==> src/rtl/uart_tx_arbiter.sv <==
// Packet-granular round-robin arbiter sharing one UART transmitter between two byte streams.
// Optional per-requester byte and timeout statistics are enabled with `define UART_ARB_STATS_EN.
module uart_tx_arbiter #(
  parameter int unsigned DATA_WIDTH   = 8,
  parameter int unsigned LOCK_TIMEOUT = 1024,
  parameter int unsigned TO_WIDTH     = 11
) (
  input  logic                  clk,
  input  logic                  rst_n,
  input  logic [DATA_WIDTH-1:0] req0_data,
  input  logic                  req0_valid,
  input  logic                  req0_last,
  output logic                  req0_ready,
  input  logic [DATA_WIDTH-1:0] req1_data,
  input  logic                  req1_valid,
  input  logic                  req1_last,
  output logic                  req1_ready,
  output logic [DATA_WIDTH-1:0] tx_data,
  output logic                  tx_valid,
  input  logic                  tx_ready,
  output logic [1:0]            grant,
  output logic                  lock_timeout
`ifdef UART_ARB_STATS_EN
  ,
  output logic [15:0]           stat0_bytes,
  output logic [15:0]           stat1_bytes,
  output logic [7:0]            stat_timeouts
`endif
);

  typedef enum logic [1:0] {
    IDLE  = 2'd0,
    LOCK0 = 2'd1,
    LOCK1 = 2'd2
  } state_e;

  localparam logic [TO_WIDTH-1:0] TO_LIMIT = TO_WIDTH'(LOCK_TIMEOUT - 1);

  state_e                  state_q, state_d;
  logic                    last_owner_q, last_owner_d;
  logic [TO_WIDTH-1:0]     to_cnt_q, to_cnt_d;
  logic [DATA_WIDTH-1:0]   tx_data_q, tx_data_d;
  logic                    tx_valid_q, tx_valid_d;
  logic                    lock_timeout_q, lock_timeout_d;

  logic out_free;
  logic acc0, acc1, accept;
  logic owner, own_valid, own_last;

  // tx_ready reaches only the ready outputs; everything driving the UART is registered.
  assign out_free   = !tx_valid_q || tx_ready;
  assign req0_ready = (state_q == LOCK0) && out_free;
  assign req1_ready = (state_q == LOCK1) && out_free;

  assign acc0      = req0_valid && req0_ready;
  assign acc1      = req1_valid && req1_ready;
  assign accept    = acc0 || acc1;
  assign owner     = (state_q == LOCK1);
  assign own_valid = owner ? req1_valid : req0_valid;
  assign own_last  = acc1 ? req1_last : req0_last;

  always_comb begin
    state_d        = state_q;
    last_owner_d   = last_owner_q;
    to_cnt_d       = to_cnt_q;
    tx_data_d      = tx_data_q;
    tx_valid_d     = tx_valid_q;
    lock_timeout_d = 1'b0;

    if (accept) begin
      tx_data_d  = acc1 ? req1_data : req0_data;
      tx_valid_d = 1'b1;
    end else if (tx_ready) begin
      tx_valid_d = 1'b0;
    end

    unique case (state_q)
      IDLE: begin
        to_cnt_d = '0;
        if (req0_valid && (!req1_valid || last_owner_q)) begin
          state_d = LOCK0;
        end else if (req1_valid) begin
          state_d = LOCK1;
        end
      end
      LOCK0, LOCK1: begin
        if (accept) begin
          to_cnt_d = '0;
          if (own_last) begin
            state_d      = IDLE;
            last_owner_d = owner;
          end
        end else if (!own_valid && (LOCK_TIMEOUT != 0)) begin
          // A stalled owner with valid high is waiting on the UART, not idle.
          if (to_cnt_q == TO_LIMIT) begin
            state_d        = IDLE;
            last_owner_d   = owner;
            lock_timeout_d = 1'b1;
            to_cnt_d       = '0;
          end else begin
            to_cnt_d = to_cnt_q + TO_WIDTH'(1);
          end
        end
      end
      default: state_d = IDLE;
    endcase
  end

  always_ff @(posedge clk or negedge rst_n) begin
    if (!rst_n) begin
      state_q        <= IDLE;
      last_owner_q   <= 1'b1;
      to_cnt_q       <= '0;
      tx_data_q      <= '0;
      tx_valid_q     <= 1'b0;
      lock_timeout_q <= 1'b0;
    end else begin
      state_q        <= state_d;
      last_owner_q   <= last_owner_d;
      to_cnt_q       <= to_cnt_d;
      tx_data_q      <= tx_data_d;
      tx_valid_q     <= tx_valid_d;
      lock_timeout_q <= lock_timeout_d;
    end
  end

  assign tx_data      = tx_data_q;
  assign tx_valid     = tx_valid_q;
  assign grant        = {state_q == LOCK1, state_q == LOCK0};
  assign lock_timeout = lock_timeout_q;

`ifdef UART_ARB_STATS_EN
  logic [15:0] stat0_q, stat0_d;
  logic [15:0] stat1_q, stat1_d;
  logic [7:0]  stat_to_q, stat_to_d;

  always_comb begin
    stat0_d   = stat0_q;
    stat1_d   = stat1_q;
    stat_to_d = stat_to_q;
    if (acc0 && (stat0_q != '1)) stat0_d = stat0_q + 16'd1;
    if (acc1 && (stat1_q != '1)) stat1_d = stat1_q + 16'd1;
    if (lock_timeout_d && (stat_to_q != '1)) stat_to_d = stat_to_q + 8'd1;
  end

  always_ff @(posedge clk or negedge rst_n) begin
    if (!rst_n) begin
      stat0_q   <= '0;
      stat1_q   <= '0;
      stat_to_q <= '0;
    end else begin
      stat0_q   <= stat0_d;
      stat1_q   <= stat1_d;
      stat_to_q <= stat_to_d;
    end
  end

  assign stat0_bytes   = stat0_q;
  assign stat1_bytes   = stat1_q;
  assign stat_timeouts = stat_to_q;
`endif

endmodule

==> config.mk <==
export PLATFORM = asap7
export DESIGN_NAME = uart_tx_arbiter
export DESIGN_NICKNAME = d
export VERILOG_FILES = /design/src/rtl/uart_tx_arbiter.sv
export SDC_FILE = /design/constraint.sdc
export NUM_CORES = 1
export LEC_CHECK = 0
export BUFFER_PORTS_ARGS = -buffer_cell BUFx4_ASAP7_75t_R
export CAP_MARGIN = 0
export CORE_ASPECT_RATIO = 0.5
export CORE_UTILIZATION = 59
export CORNER = WC
export CTS_CLUSTER_DIAMETER = 8
export CTS_CLUSTER_SIZE = 30
export DETAILED_ROUTE_END_ITERATION = 6
export HOLD_SLACK_MARGIN = 6.0
export PLACE_DENSITY = 0.86
export SLEW_MARGIN = 5
export SYNTH_ARGS = -nofsm -noshare
export SYNTH_HDL_FRONTEND = slang
export SYNTH_SLANG_ARGS = --single-unit
==> constraint.sdc <==
# times in ps, capacitances in fF
create_clock -name clk -period 1080 [get_ports clk]
set_input_delay 54 -clock clk [delete_from_list [all_inputs] [get_ports clk]]
set_output_delay 54 -clock clk [all_outputs]
set_load 1 [all_outputs]
Word level (Yosys, flattened, before mapping)
Cells that the tools add are included.

Bits in registers: 24. Input bits: 23. Output and inout port bits: 14. Logic and storage cells: 58.

Add/subtract/negate cells: 1. Equality and inequality tests: 9. Mux-type cells: 24. Reduce and logical (&&, ||, !) cells: 18.

Operator list (number): 11-bit 2-to-1 mux (3); 11-bit case mux with 2 select lines (1); 1-bit 2-to-1 mux (12); 2-bit 2-to-1 mux (6); 3-bit inequality test (second input constant) (4); 11-bit by 1-bit adder with 11-bit output (second input constant) (1); 11-bit by 10-bit == test with 1-bit output (second input constant) (1); 8-bit 2-to-1 mux (1); 4-bit AND reduction (2); 2-bit nonzero test (3); 1-bit logical AND (5); 2-bit case mux with 2 select lines (1); 1-bit logical OR (3); 2-bit by 1-bit == test with 1-bit output (second input constant) (1); 2-bit == test (second input constant) (1); 1-bit zero test (2); 2-bit zero test (1); 2-bit by 1-bit inequality test with 1-bit output (second input constant) (1); 2-bit inequality test (second input constant) (1); 2-bit AND reduction (1); 2-bit OR reduction (1).

Longest topological paths before layout
Gate-level depths: netlist of run 1.

Word-level depth: 8. Depth in mapped cells: 7.

Least setup slack after synthesis of run 1
Ideal clock, no wire load.

Path kind: reg2reg. Start point: reg to_cnt_q[0]. End point: reg to_cnt_q[1]. Data arrival time: 466.9 ps. Path slack: 602.5 ps. Cell stages (with the launch flop): 7. Path buffers: 1. Clock period less this slack: 477.5 ps. Cells stage by stage: DFFASRHQNx1 OR4x2 OR4x1 OA211x2 OR2x2 OA211x2 BUFx6f.

Cells in the longest elaborated chain, start to end: 5.

RTL lines: from (decl) (RTL line 41) `logic [TO_WIDTH-1:0] to_cnt_q, to_cnt_d;`; from (signal assigned) (RTL line 120) `to_cnt_q <= to_cnt_d;`; 11-bit by 1-bit adder with 11-bit output or 11-bit by 10-bit == test with 1-bit output (tied branches) (RTL line 101, 95); 11-bit 2-to-1 mux * (RTL line 95) `if (to_cnt_q == TO_LIMIT) begin`; 11-bit 2-to-1 mux * (RTL line 93) `end else if (!own_valid && (LOCK_TIMEOUT != 0)) begin`; 11-bit 2-to-1 mux * (RTL line 87) `if (accept) begin`; 11-bit case mux with 2 select lines * (RTL line 77) `unique case (state_q)`.

Every way passes the cells marked *; elsewhere a longest branch is shown, timed or not. The select of a mux whose other input is x is not followed. A chain may end at the register's enable or synchronous reset.

Worst setup path in the final report of run 1
Start point: reg state_q[0]. End point: reg to_cnt_q[3].

Cells in the longest elaborated chain, start to end: 6.

RTL lines: from (decl) (RTL line 39) `state_e state_q, state_d;`; from (signal assigned) (RTL line 118) `state_q <= state_d;`; 2-bit by 1-bit == test with 1-bit output or 2-bit == test (tied branches); 1-bit logical AND, on equally long branches (RTL line 52, 53); 1-bit logical AND, on equally long branches (RTL line 55, 56); 1-bit logical OR (RTL line 57) `assign accept = acc0 || acc1;`; 11-bit 2-to-1 mux or 3-bit inequality test (tied branches); 11-bit case mux with 2 select lines or 2-bit AND reduction (tied branches).

Parallel ways exist; a longest one is shown, timed or not.

==> results of run 1 <==
==> what timing repair did <==
action	in CTS	in global routing
setup buffers	0	0
hold buffers	3	0
endpoints found under the hold margin	24	0
==> registers in the layout, indices dropped and copies added (netlist names) <==
signal and count:
to_cnt_q 11, tx_data 8, state_q 2, last_owner_q 1, lock_timeout 1, tx_valid 1
==> path summary, 6_finish.rpt <==
path	endpoint	slack, ps	cells after the start
setup / recovery	to_cnt_q[3]$_DFFE_PN0P_	560	5
hold / removal	lock_timeout$_DFF_PN0_	23	3
setup reg to reg	to_cnt_q[3]$_DFFE_PN0P_	560	5
hold reg to reg	to_cnt_q[10]$_DFFE_PN0P_	81	1
max in group asynchronous	state_q[0]$_DFFE_PN0P_	968	4
min in group clk	state_q[0]$_DFFE_PN0P_	45	3
==> cells by family (layout without fill, tap and decap cells) <==
group	count (synthesis)	after routing	synth area share
other cells	1	24	0.00192
flops	24	24	0.400
xor+xnor	1	1	0.00705
simple gates	63	63	0.258
compound gates	44	44	0.221
buf+inv	34	63	0.112
==> stage by stage <==
| step | hold slack, ps | setup slack, ps |
|---|---|---|
| final | 23.1 | 560 |
| after global routing | 19.3 | 538 |
| after CTS | 22.6 | 565 |
| after detailed placement | 77.3 | 575 |
| after global placement | 76.2 | 590 |
| after floorplan | 11.2 | 603 |
==> final cells by class <==
cell class / count / area, um^2 / share of cell area
clock buffers: 3 / 0.219 / 0.00806
tie cells: 24 / 1.05 / 0.0387
repair buffers: 39 / 3.89 / 0.144
multi-input cells: 108 / 11.1 / 0.408
well taps: 30 / 0.875 / 0.0323
inverters: 21 / 0.919 / 0.0339
flip-flops and latches: 24 / 9.10 / 0.335
==> routing by layer <==
metal	global-route usage	vias to the layer above
M4	0.0585	17
M5	0.0212	0
M1	-	648
M6	0	0
M3	0.143	117
M2	0.170	905
M7	0	-
==> cells in the final DEF, fill, tap and decap left out, drive strengths merged <==
| cell type | n |
|---|---|
| BUF | 42 |
| DFFASRHQN | 24 |
| TIEHI | 24 |
| AND2 | 22 |
| INV | 21 |
| OR3 | 15 |
| OA21 | 12 |
| OAI21 | 8 |
| AND3 | 7 |
| OA211 | 7 |
| OR2 | 6 |
| AOI21 | 5 |
| AO21 | 5 |
| OR4 | 5 |
| AND4 | 3 |
| AOI22 | 2 |
| OAI22 | 2 |
| NAND2 | 2 |
| AO221 | 2 |
| NOR2 | 1 |
| XOR2 | 1 |
| NOR3 | 1 |
| OA22 | 1 |
| AND5 | 1 |
==> worst max-delay path, stage by stage, from the launching register on <==
cell and delay [ps]:
DFFASRHQNx1 154, INVx1 72, AOI22x1 41, OAI22x1 103, OR2x2 79, OA211x2 43
==> report_power, final <==
| group | total [W] | leakage, nW | switching, W | internal [W] |
|---|---|---|---|---|
| clock network | 0.00000809 | 2.83 | 0.00000582 | 0.00000226 |
| registers | 0.0000310 | 52.6 | 0.00000536 | 0.0000256 |
| logic | 0.0000597 | 236 | 0.0000272 | 0.0000323 |
| total | 0.0000988 | 291 | 0.0000384 | 0.0000601 |
==> impl_metrics.ini, run 1 <==
[global_routing]
grt_pass1_vias = 1571
grt_max_degree = 18
track_usage = 0.0791
overflow = 0
grt_pass1_wl_um = 696

[logic_synthesis]
yosysSeqAreaShare = 0.400
syn_inst = 167
synth_top_cell_area_share = 0.400
post_synth.cell_area_avg_um2 = 0.136
synth_top_area_cell = DFFASRHQNx1
netlist_top_cells_count = DFFASRHQNx1 (24), AND2x2 (22), INVx1 (21), OR3x1 (15), OA21x2 (12)
synthTopCellsByArea = DFFASRHQNx1 (40%), AND2x2 (8.5%), OR3x1 (5.8%), OA21x2 (5.4%), OAI21x1 (4.1%)
ys_warn_count = 1
synth_most_common_cell = DFFASRHQNx1
netlist_area_um2 = 22.8
ys_ff_latch = 24
synth_ff_type = DFFASRHQNx1
postSynth.asyncResetShare = 1.00
ys_types = 32

[critical_path]
startpoint = state_q[0]$_DFFE_PN0P_
start_kind = register
r2r-start = state_q[0]$_DFFE_PN0P_
worstPathArrival_ps = 566
crit_type = register to register
worstPathRequired_ps = 1126
end_kind = register
crit_fanout = 16

[floorplanning]
start_util = 0.642
die_x_um = 10.8
num_rows = 15
core_area_um2 = 35.4
die-area_um2 = 68.9
ios = 37
die_h_um = 6.39

[final_layout]
fill_cells = 192
fin_nets = 244
num_antenna_cells = 0
fin_area_um2 = 27.1
drive_gt1_frac = 0.438
fin_cells = 249
syn2layout_area_growth_pct = 19.2
fin_util = 0.765

[sta]
finalClockSkew_ps = 6.95
rsz0062_at_grt = false
period_minus_slack_ps = 520
hold_viol = 0
finalSetupTns_ps = 0
setup_violations = 0
slew_headroom = 0.378
finalCritPeriodShare = 0.481
worst_pin_slew_ps = 199
slew_violations = 0
fmax_mhz = 1920

[status]
outcome = completed

[job]
drv_cap = 0

[clock_tree]
cts-resized-gates = 0
cts_buffer_depth = 2
cts.sinks = 24
path_clk_slew_ps = 59
ctsHtreeMaxLevel = 1
cts_made_buffers = 3
cts_tree = built
cts_root_buffer = BUFx2
clkLatencyLatePin_ps = 73

[placement]
placed_cell_area_um2 = 26.7
dp_cells = 243
dp.final_hpwl_um = 313
io_buffers = 36
place.gp.congestion = 0.541

[route]
wl_m4_um = 62
drt_iter0_drc = 49
routed_wl_um = 414
vias = 1687
firstDrtPassIters = 2
drc = 0
m3_length_um = 189
topRoutingLayerUsed = M5
postRouteAntennaNets = 0
wl_m2_um = 149
viasPerCell = 6.78
wl_per_cell_um = 1.66

[min_path]
hp-class = input port to asynchronous set/reset pin

[power_and_ir_drop]
leakage_nw = 291
finalPower_w = 0.0000988
power_density_mw_per_mm2 = 3640
peakVddDrop_v = 0.00121
Power figures use the tool's default switching activity.
==> run 2, diff against run 1 <==
--- a/config.mk
+++ b/config.mk
@@ -8,13 +8,13 @@
 export BUFFER_PORTS_ARGS = -buffer_cell BUFx4_ASAP7_75t_R
 export CAP_MARGIN = 0
 export CORE_ASPECT_RATIO = 0.5
-export CORE_UTILIZATION = 59
+export CORE_UTILIZATION = 55
 export CORNER = WC
 export CTS_CLUSTER_DIAMETER = 8
 export CTS_CLUSTER_SIZE = 30
 export DETAILED_ROUTE_END_ITERATION = 6
 export HOLD_SLACK_MARGIN = 6.0
-export PLACE_DENSITY = 0.86
+export PLACE_DENSITY = 0.81
 export SLEW_MARGIN = 5
 export SYNTH_ARGS = -nofsm -noshare
 export SYNTH_HDL_FRONTEND = slang
==> constraint.sdc (replaced) <==
# times in ps, capacitances in fF
create_clock -name clk -period 480 [get_ports clk]
set_input_delay 24 -clock clk [delete_from_list [all_inputs] [get_ports clk]]
set_output_delay 24 -clock clk [all_outputs]
set_load 1 [all_outputs]
==> run 2 against run 1 <==
  * Global-route usage down 0.41 points
  * Utilization down 5.1 points
  * Die area up 5.4%
  * Worst hold slack worse by 8.0 ps
  * Via count down 0.41%
  * Non-clock buffer count up 8
  * Critical path type unchanged
  * Largest cell class unchanged
  * Largest power group unchanged
  * Highest routed layer unchanged
==> impl_metrics.ini, run 2 (synthesized netlist as in run 1, its figures left out) <==
[status]
outcome = completed

[critical_path]
path_cells = OR4x2 -> OR4x1 -> OA211x2 -> OR2x2 -> OA211x2
worstPathArrival_ps = 537
crit_fanout = 6
start_kind = register
reg2regPathDepth = 5
startpoint = to_cnt_q[6]$_DFFE_PN0P_
r2r-end = to_cnt_q[7]$_DFFE_PN0P_
slowest_stage = DFFASRHQNx1
worstPathRequired_ps = 562
slowest_delay_ps = 123
end_kind = register
r2r-start = to_cnt_q[6]$_DFFE_PN0P_
crit_type = register to register
crit_top_cell = OA211x2
setup.worst_path.end = to_cnt_q[7]$_DFFE_PN0P_
r2r_slack_ps = 25

[power_and_ir_drop]
combPwrFrac = 0.630
switching_power_w = 0.0000881
finalPower_w = 0.000227
p_seq_frac = 0.280
clkPwrFrac = 0.089
leakage_nw = 302
power.internal_w = 0.000139
power_switching_share = 0.388
peakVddDrop_v = 0.00249
power_density_mw_per_mm2 = 8160

[route]
drc = 0
drt_iter0_drc = 31
postRouteAntennaNets = 0
routed_wl_um = 416
firstDrtPassIters = 3
viasPerCell = 6.46
vias = 1680
wl_per_cell_um = 1.60

[sta]
worst_slack_ps = 25.2
worst_pin_slew_ps = 158
fmax_mhz = 2200
finalClockSkew_ps = 9.42
rsz0062_at_grt = false
finalCritPeriodShare = 0.947
finalSetupTns_ps = 0
slew_headroom = 0.505
setup_violations = 0
slew_violations = 0
period_minus_slack_ps = 455
hold_viol = 0

[placement]
dp.final_hpwl_um = 322
place.gp.congestion = 0.511
io_buffers = 36
dpl_worst_slack_ps = 32.0

[floorplanning]
core_area_um2 = 39.0
start_util = 0.584
die_x_um = 11.1
num_rows = 16
die_h_um = 6.55
ios = 37
die-area_um2 = 72.7

[clock_tree]
clkLatencyLatePin_ps = 76
cts.sinks = 24
cts-resized-gates = 0
cts_buffer_depth = 2
ctsHtreeMaxLevel = 1
cts_made_buffers = 3
path_clk_slew_ps = 67
postCtsSetupBuffers = 0
cts_tree = built
hold_buffers = 3
cts_root_buffer = BUFx2

[final_layout]
num_antenna_cells = 0
drive_gt1_frac = 0.461
fin_util = 0.714
layout_common_cells = BUFx4 (36), DFFASRHQNx1 (24), TIEHIx1 (24), AND2x2 (22), INVx1 (21)
syn2layout_area_growth_pct = 22.3
fin_nets = 252
largest_register_ffs = 11
final_common_cell = BUFx4
largest-register = to_cnt_q

[global_routing]
grt_pass1_vias = 1604
track_usage = 0.0750
grt_max_degree = 25
overflow = 0
grt_pass1_wl_um = 690

[min_path]
hp-class = input port to register

[job]
drv_cap = 0
-- run 2: cell count changes in the layout (fill, tap and decap cells not counted), sizes merged --
cell,change
INV,+1
BUF,+8
-- run 2: through the flow --
stage               instances  area, um^2  hold WS, ps
finish                    260        27.8         15.2
global placement          253        27.3         46.5
floorplan                 190        23.8        -18.8
detailed placement        253        27.3         47.1
global route              260        27.8         10.1
CTS                       260        27.8         14.1
-- run 2: area by class of cell --
class / count / area, um^2
Sequential cell: 24 / 9.10
Tie cell: 24 / 1.05
Inverter: 21 / 0.919
Clock buffer: 3 / 0.219
Clock inverter: 1 / 0.0729
Fill cell: 207 / 11.1
Tap cell: 32 / 0.933
Timing Repair Buffer: 47 / 4.48
Multi-Input combinational cell: 108 / 11.1
-- run 2: worst max-delay path, delay by kind of cell, from the launching register on --
kind             cells  cell delay (ps)
AND/OR/NAND/NOR      3              206
flip-flops           1              123
AO/OA/AOI/OAI        2              131
-- run 2: routing by layer --
metal	vias to the layer above	wire, um	global-route usage
M4	19	49	0.0419
M1	665	-	-
M7	-	0	0
M5	0	16	0.0238
M6	0	0	0
M2	907	140	0.141
M3	89	209	0.160
-- run 2: power by group through the flow --
| stage | registers, W | clock network [W] | logic, W |
|---|---|---|---|
| after detailed placement | 0.0000647 | 0 | 0.000143 |
| after CTS | 0.0000636 | 0.0000204 | 0.000143 |
| after floorplan | 0.0000654 | 0 | 0.000116 |
| final | 0.0000637 | 0.0000202 | 0.000143 |
| after global placement | 0.0000647 | 0 | 0.000142 |
| after global routing | 0.0000644 | 0.0000219 | 0.000150 |
-- run 2: how the worst min path moves through the flow --
stage | start | endpoint | slack [ps] | cells past startpoint
after CTS | req1_valid | state_q[0]$_DFFE_PN0P_ | 14 | 4
after global routing | req1_valid | state_q[0]$_DFFE_PN0P_ | 10 | 4
final | req1_valid | state_q[0]$_DFFE_PN0P_ | 15 | 4
after detailed placement | rst_n | tx_data[4]$_DFFE_PN0P_ | 47 | 1
after floorplan | rst_n | last_owner_q$_DFFE_PN1P_ | -19 | 0
after global placement | rst_n | tx_data[4]$_DFFE_PN0P_ | 47 | 1
==> run 3, diff against run 2 <==
--- a/config.mk
+++ b/config.mk
@@ -8,13 +8,12 @@
 export BUFFER_PORTS_ARGS = -buffer_cell BUFx4_ASAP7_75t_R
 export CAP_MARGIN = 0
 export CORE_ASPECT_RATIO = 0.5
-export CORE_UTILIZATION = 55
+export CORE_UTILIZATION = 38
 export CORNER = WC
 export CTS_CLUSTER_DIAMETER = 8
 export CTS_CLUSTER_SIZE = 30
 export DETAILED_ROUTE_END_ITERATION = 6
 export HOLD_SLACK_MARGIN = 6.0
-export PLACE_DENSITY = 0.81
 export SLEW_MARGIN = 5
 export SYNTH_ARGS = -nofsm -noshare
 export SYNTH_HDL_FRONTEND = slang
==> run 3 against run 2 <==
  * Clock-buffer cell count is the same
  * Cell count increased by 2.3%
  * Via count shrank 0.30%
  * Register-to-register slack better by 15 ps
  * Combinational power about the same
  * Worst setup slack improved by 15 ps
  * Sequential power is essentially flat
==> impl_metrics.ini, run 3 (synthesized netlist as in run 1, its figures left out) <==
[sta]
rsz0062_at_grt = false
slew_violations = 0
worst_pin_slew_ps = 167
holdWs_ps = 8.78
finalClockSkew_ps = 4.97
period_minus_slack_ps = 440
hold_viol = 0
slew_headroom = 0.479
fmax_mhz = 2270
setup_violations = 0
worst_slack_ps = 40.4
finalSetupTns_ps = 0
finalCritPeriodShare = 0.916

[clock_tree]
clkLatencyLatePin_ps = 78
cts_root_buffer = BUFx4
cts_tree = built
cts.sinks = 24
cts_buffer_depth = 2
cts-resized-gates = 0
path_clk_slew_ps = 41
postCtsSetupBuffers = 0
ctsHtreeMaxLevel = 1
hold_buffers = 2
cts_made_buffers = 3

[floorplanning]
die_h_um = 7.47
ios = 37
num_rows = 19
die_x_um = 12.9
start_util = 0.407
core_area_um2 = 56.0
die-area_um2 = 96.7

[min_path]
hold_end = state_q[0]$_DFFE_PN0P_
min_from = req0_valid
hp-class = input port to register
holdPathStages = 3

[final_layout]
drive_gt1_frac = 0.461
syn2layout_area_growth_pct = 23.4
num_antenna_cells = 0
fin_nets = 252
final_common_cell = BUFx4
largest-register = to_cnt_q
fin_cells = 266
largest_register_ffs = 11
fin_area_um2 = 28.1
layout_common_cells = BUFx4 (39), DFFASRHQNx1 (24), TIEHIx1 (24), AND2x2 (22), INVx1 (21)

[power_and_ir_drop]
power_switching_share = 0.382
power.internal_w = 0.000142
clkPwrFrac = 0.105
peakVddDrop_v = 0.00266
combPwrFrac = 0.619
switching_power_w = 0.0000882
leakage_nw = 305
power_density_mw_per_mm2 = 8220
p_seq_frac = 0.276

[critical_path]
r2r_slack_ps = 40
worstPathRequired_ps = 558
r2r-start = to_cnt_q[2]$_DFFE_PN0P_
r2r-end = to_cnt_q[7]$_DFFE_PN0P_
worstPathArrival_ps = 518
crit_fanout = 6
start_kind = register
reg2regPathDepth = 5
crit_type = register to register
end_kind = register

[status]
outcome = completed

[placement]
dp.final_hpwl_um = 328
dp_cells = 260
dpl_worst_slack_ps = 41.7
io_buffers = 36
place.gp.congestion = 0.482
placed_cell_area_um2 = 27.6

[route]
drc = 0
firstDrtPassIters = 2
wl_per_cell_um = 1.63
m3_length_um = 207
postRouteAntennaNets = 0
routed_wl_um = 433
wl_m2_um = 162
vias = 1675
wl_m4_um = 44
drt_iter0_drc = 12
viasPerCell = 6.30

[global_routing]
grt_pass1_wl_um = 734
grt_pass1_vias = 1631
track_usage = 0.0576
overflow = 0
grt_max_degree = 25

[job]
drv_cap = 0
==> run 3: changes by cell type in the layout (fill, tap and decap cells not counted) <==
cell / previous run / this run
BUFx4: 36 / 39
BUFx2: 14 / 11
==> run 3: through the flow <==
| step | utilization | total power (W) |
|---|---|---|
| after global routing | 0.502 | 0.000242 |
| after detailed placement | 0.493 | 0.000208 |
| after floorplan | - | 0.000182 |
| after CTS | 0.502 | 0.000233 |
| final | 0.502 | 0.000231 |
| after global placement | 0.493 | 0.000208 |
==> run 3: worst max path at each step <==
stage / startpoint / endpoint / slack (ps) / cells after the start
6_report: to_cnt_q[2]$_DFFE_PN0P_ / to_cnt_q[7]$_DFFE_PN0P_ / 40 / 5
3_5_place_dp: to_cnt_q[2]$_DFFE_PN0P_ / to_cnt_q[1]$_DFFE_PN0P_ / 42 / 5
3_3_place_gp: to_cnt_q[2]$_DFFE_PN0P_ / to_cnt_q[1]$_DFFE_PN0P_ / 46 / 5
4_1_cts: to_cnt_q[2]$_DFFE_PN0P_ / to_cnt_q[1]$_DFFE_PN0P_ / 41 / 5
2_1_floorplan: to_cnt_q[0]$_DFFE_PN0P_ / to_cnt_q[1]$_DFFE_PN0P_ / 3 / 6
5_1_grt: to_cnt_q[2]$_DFFE_PN0P_ / to_cnt_q[7]$_DFFE_PN0P_ / 31 / 5
==> run 3: critical path, cell delays in order, from the launching register on <==
cell	delay [ps]
DFFASRHQNx1	113
OR4x2	77
OR4x1	72
OA211x2	71
OR2x2	48
OA211x2	57
==> run 3: per-layer routing <==
metal	part of all wire	up-vias	global-route usage
M7	0	-	0
M6	0	0	0
M5	0.042	0	0.0172
M4	0.10	17	0.0324
M3	0.48	78	0.110
M2	0.37	915	0.123
M1	-	665	-
==> run 3: cell type report <==
type	count	area, um^2
inverters	21	0.919
clock inverters	1	0.0729
multi-input cells	108	11.1
well taps	38	1.11
clock buffers	3	0.306
tie cells	24	1.05
repair buffers	47	4.48
fillers	324	27.9
flip-flops and latches	24	9.10
==> run 3: power groups by stage <==
stage	Clock [W]	Combinational (W)	Sequential, W
after floorplan	0	0.000116	0.0000654
after global routing	0.0000263	0.000151	0.0000646
after CTS	0.0000250	0.000144	0.0000639
after detailed placement	0	0.000143	0.0000649
final	0.0000243	0.000143	0.0000637
after global placement	0	0.000143	0.0000647
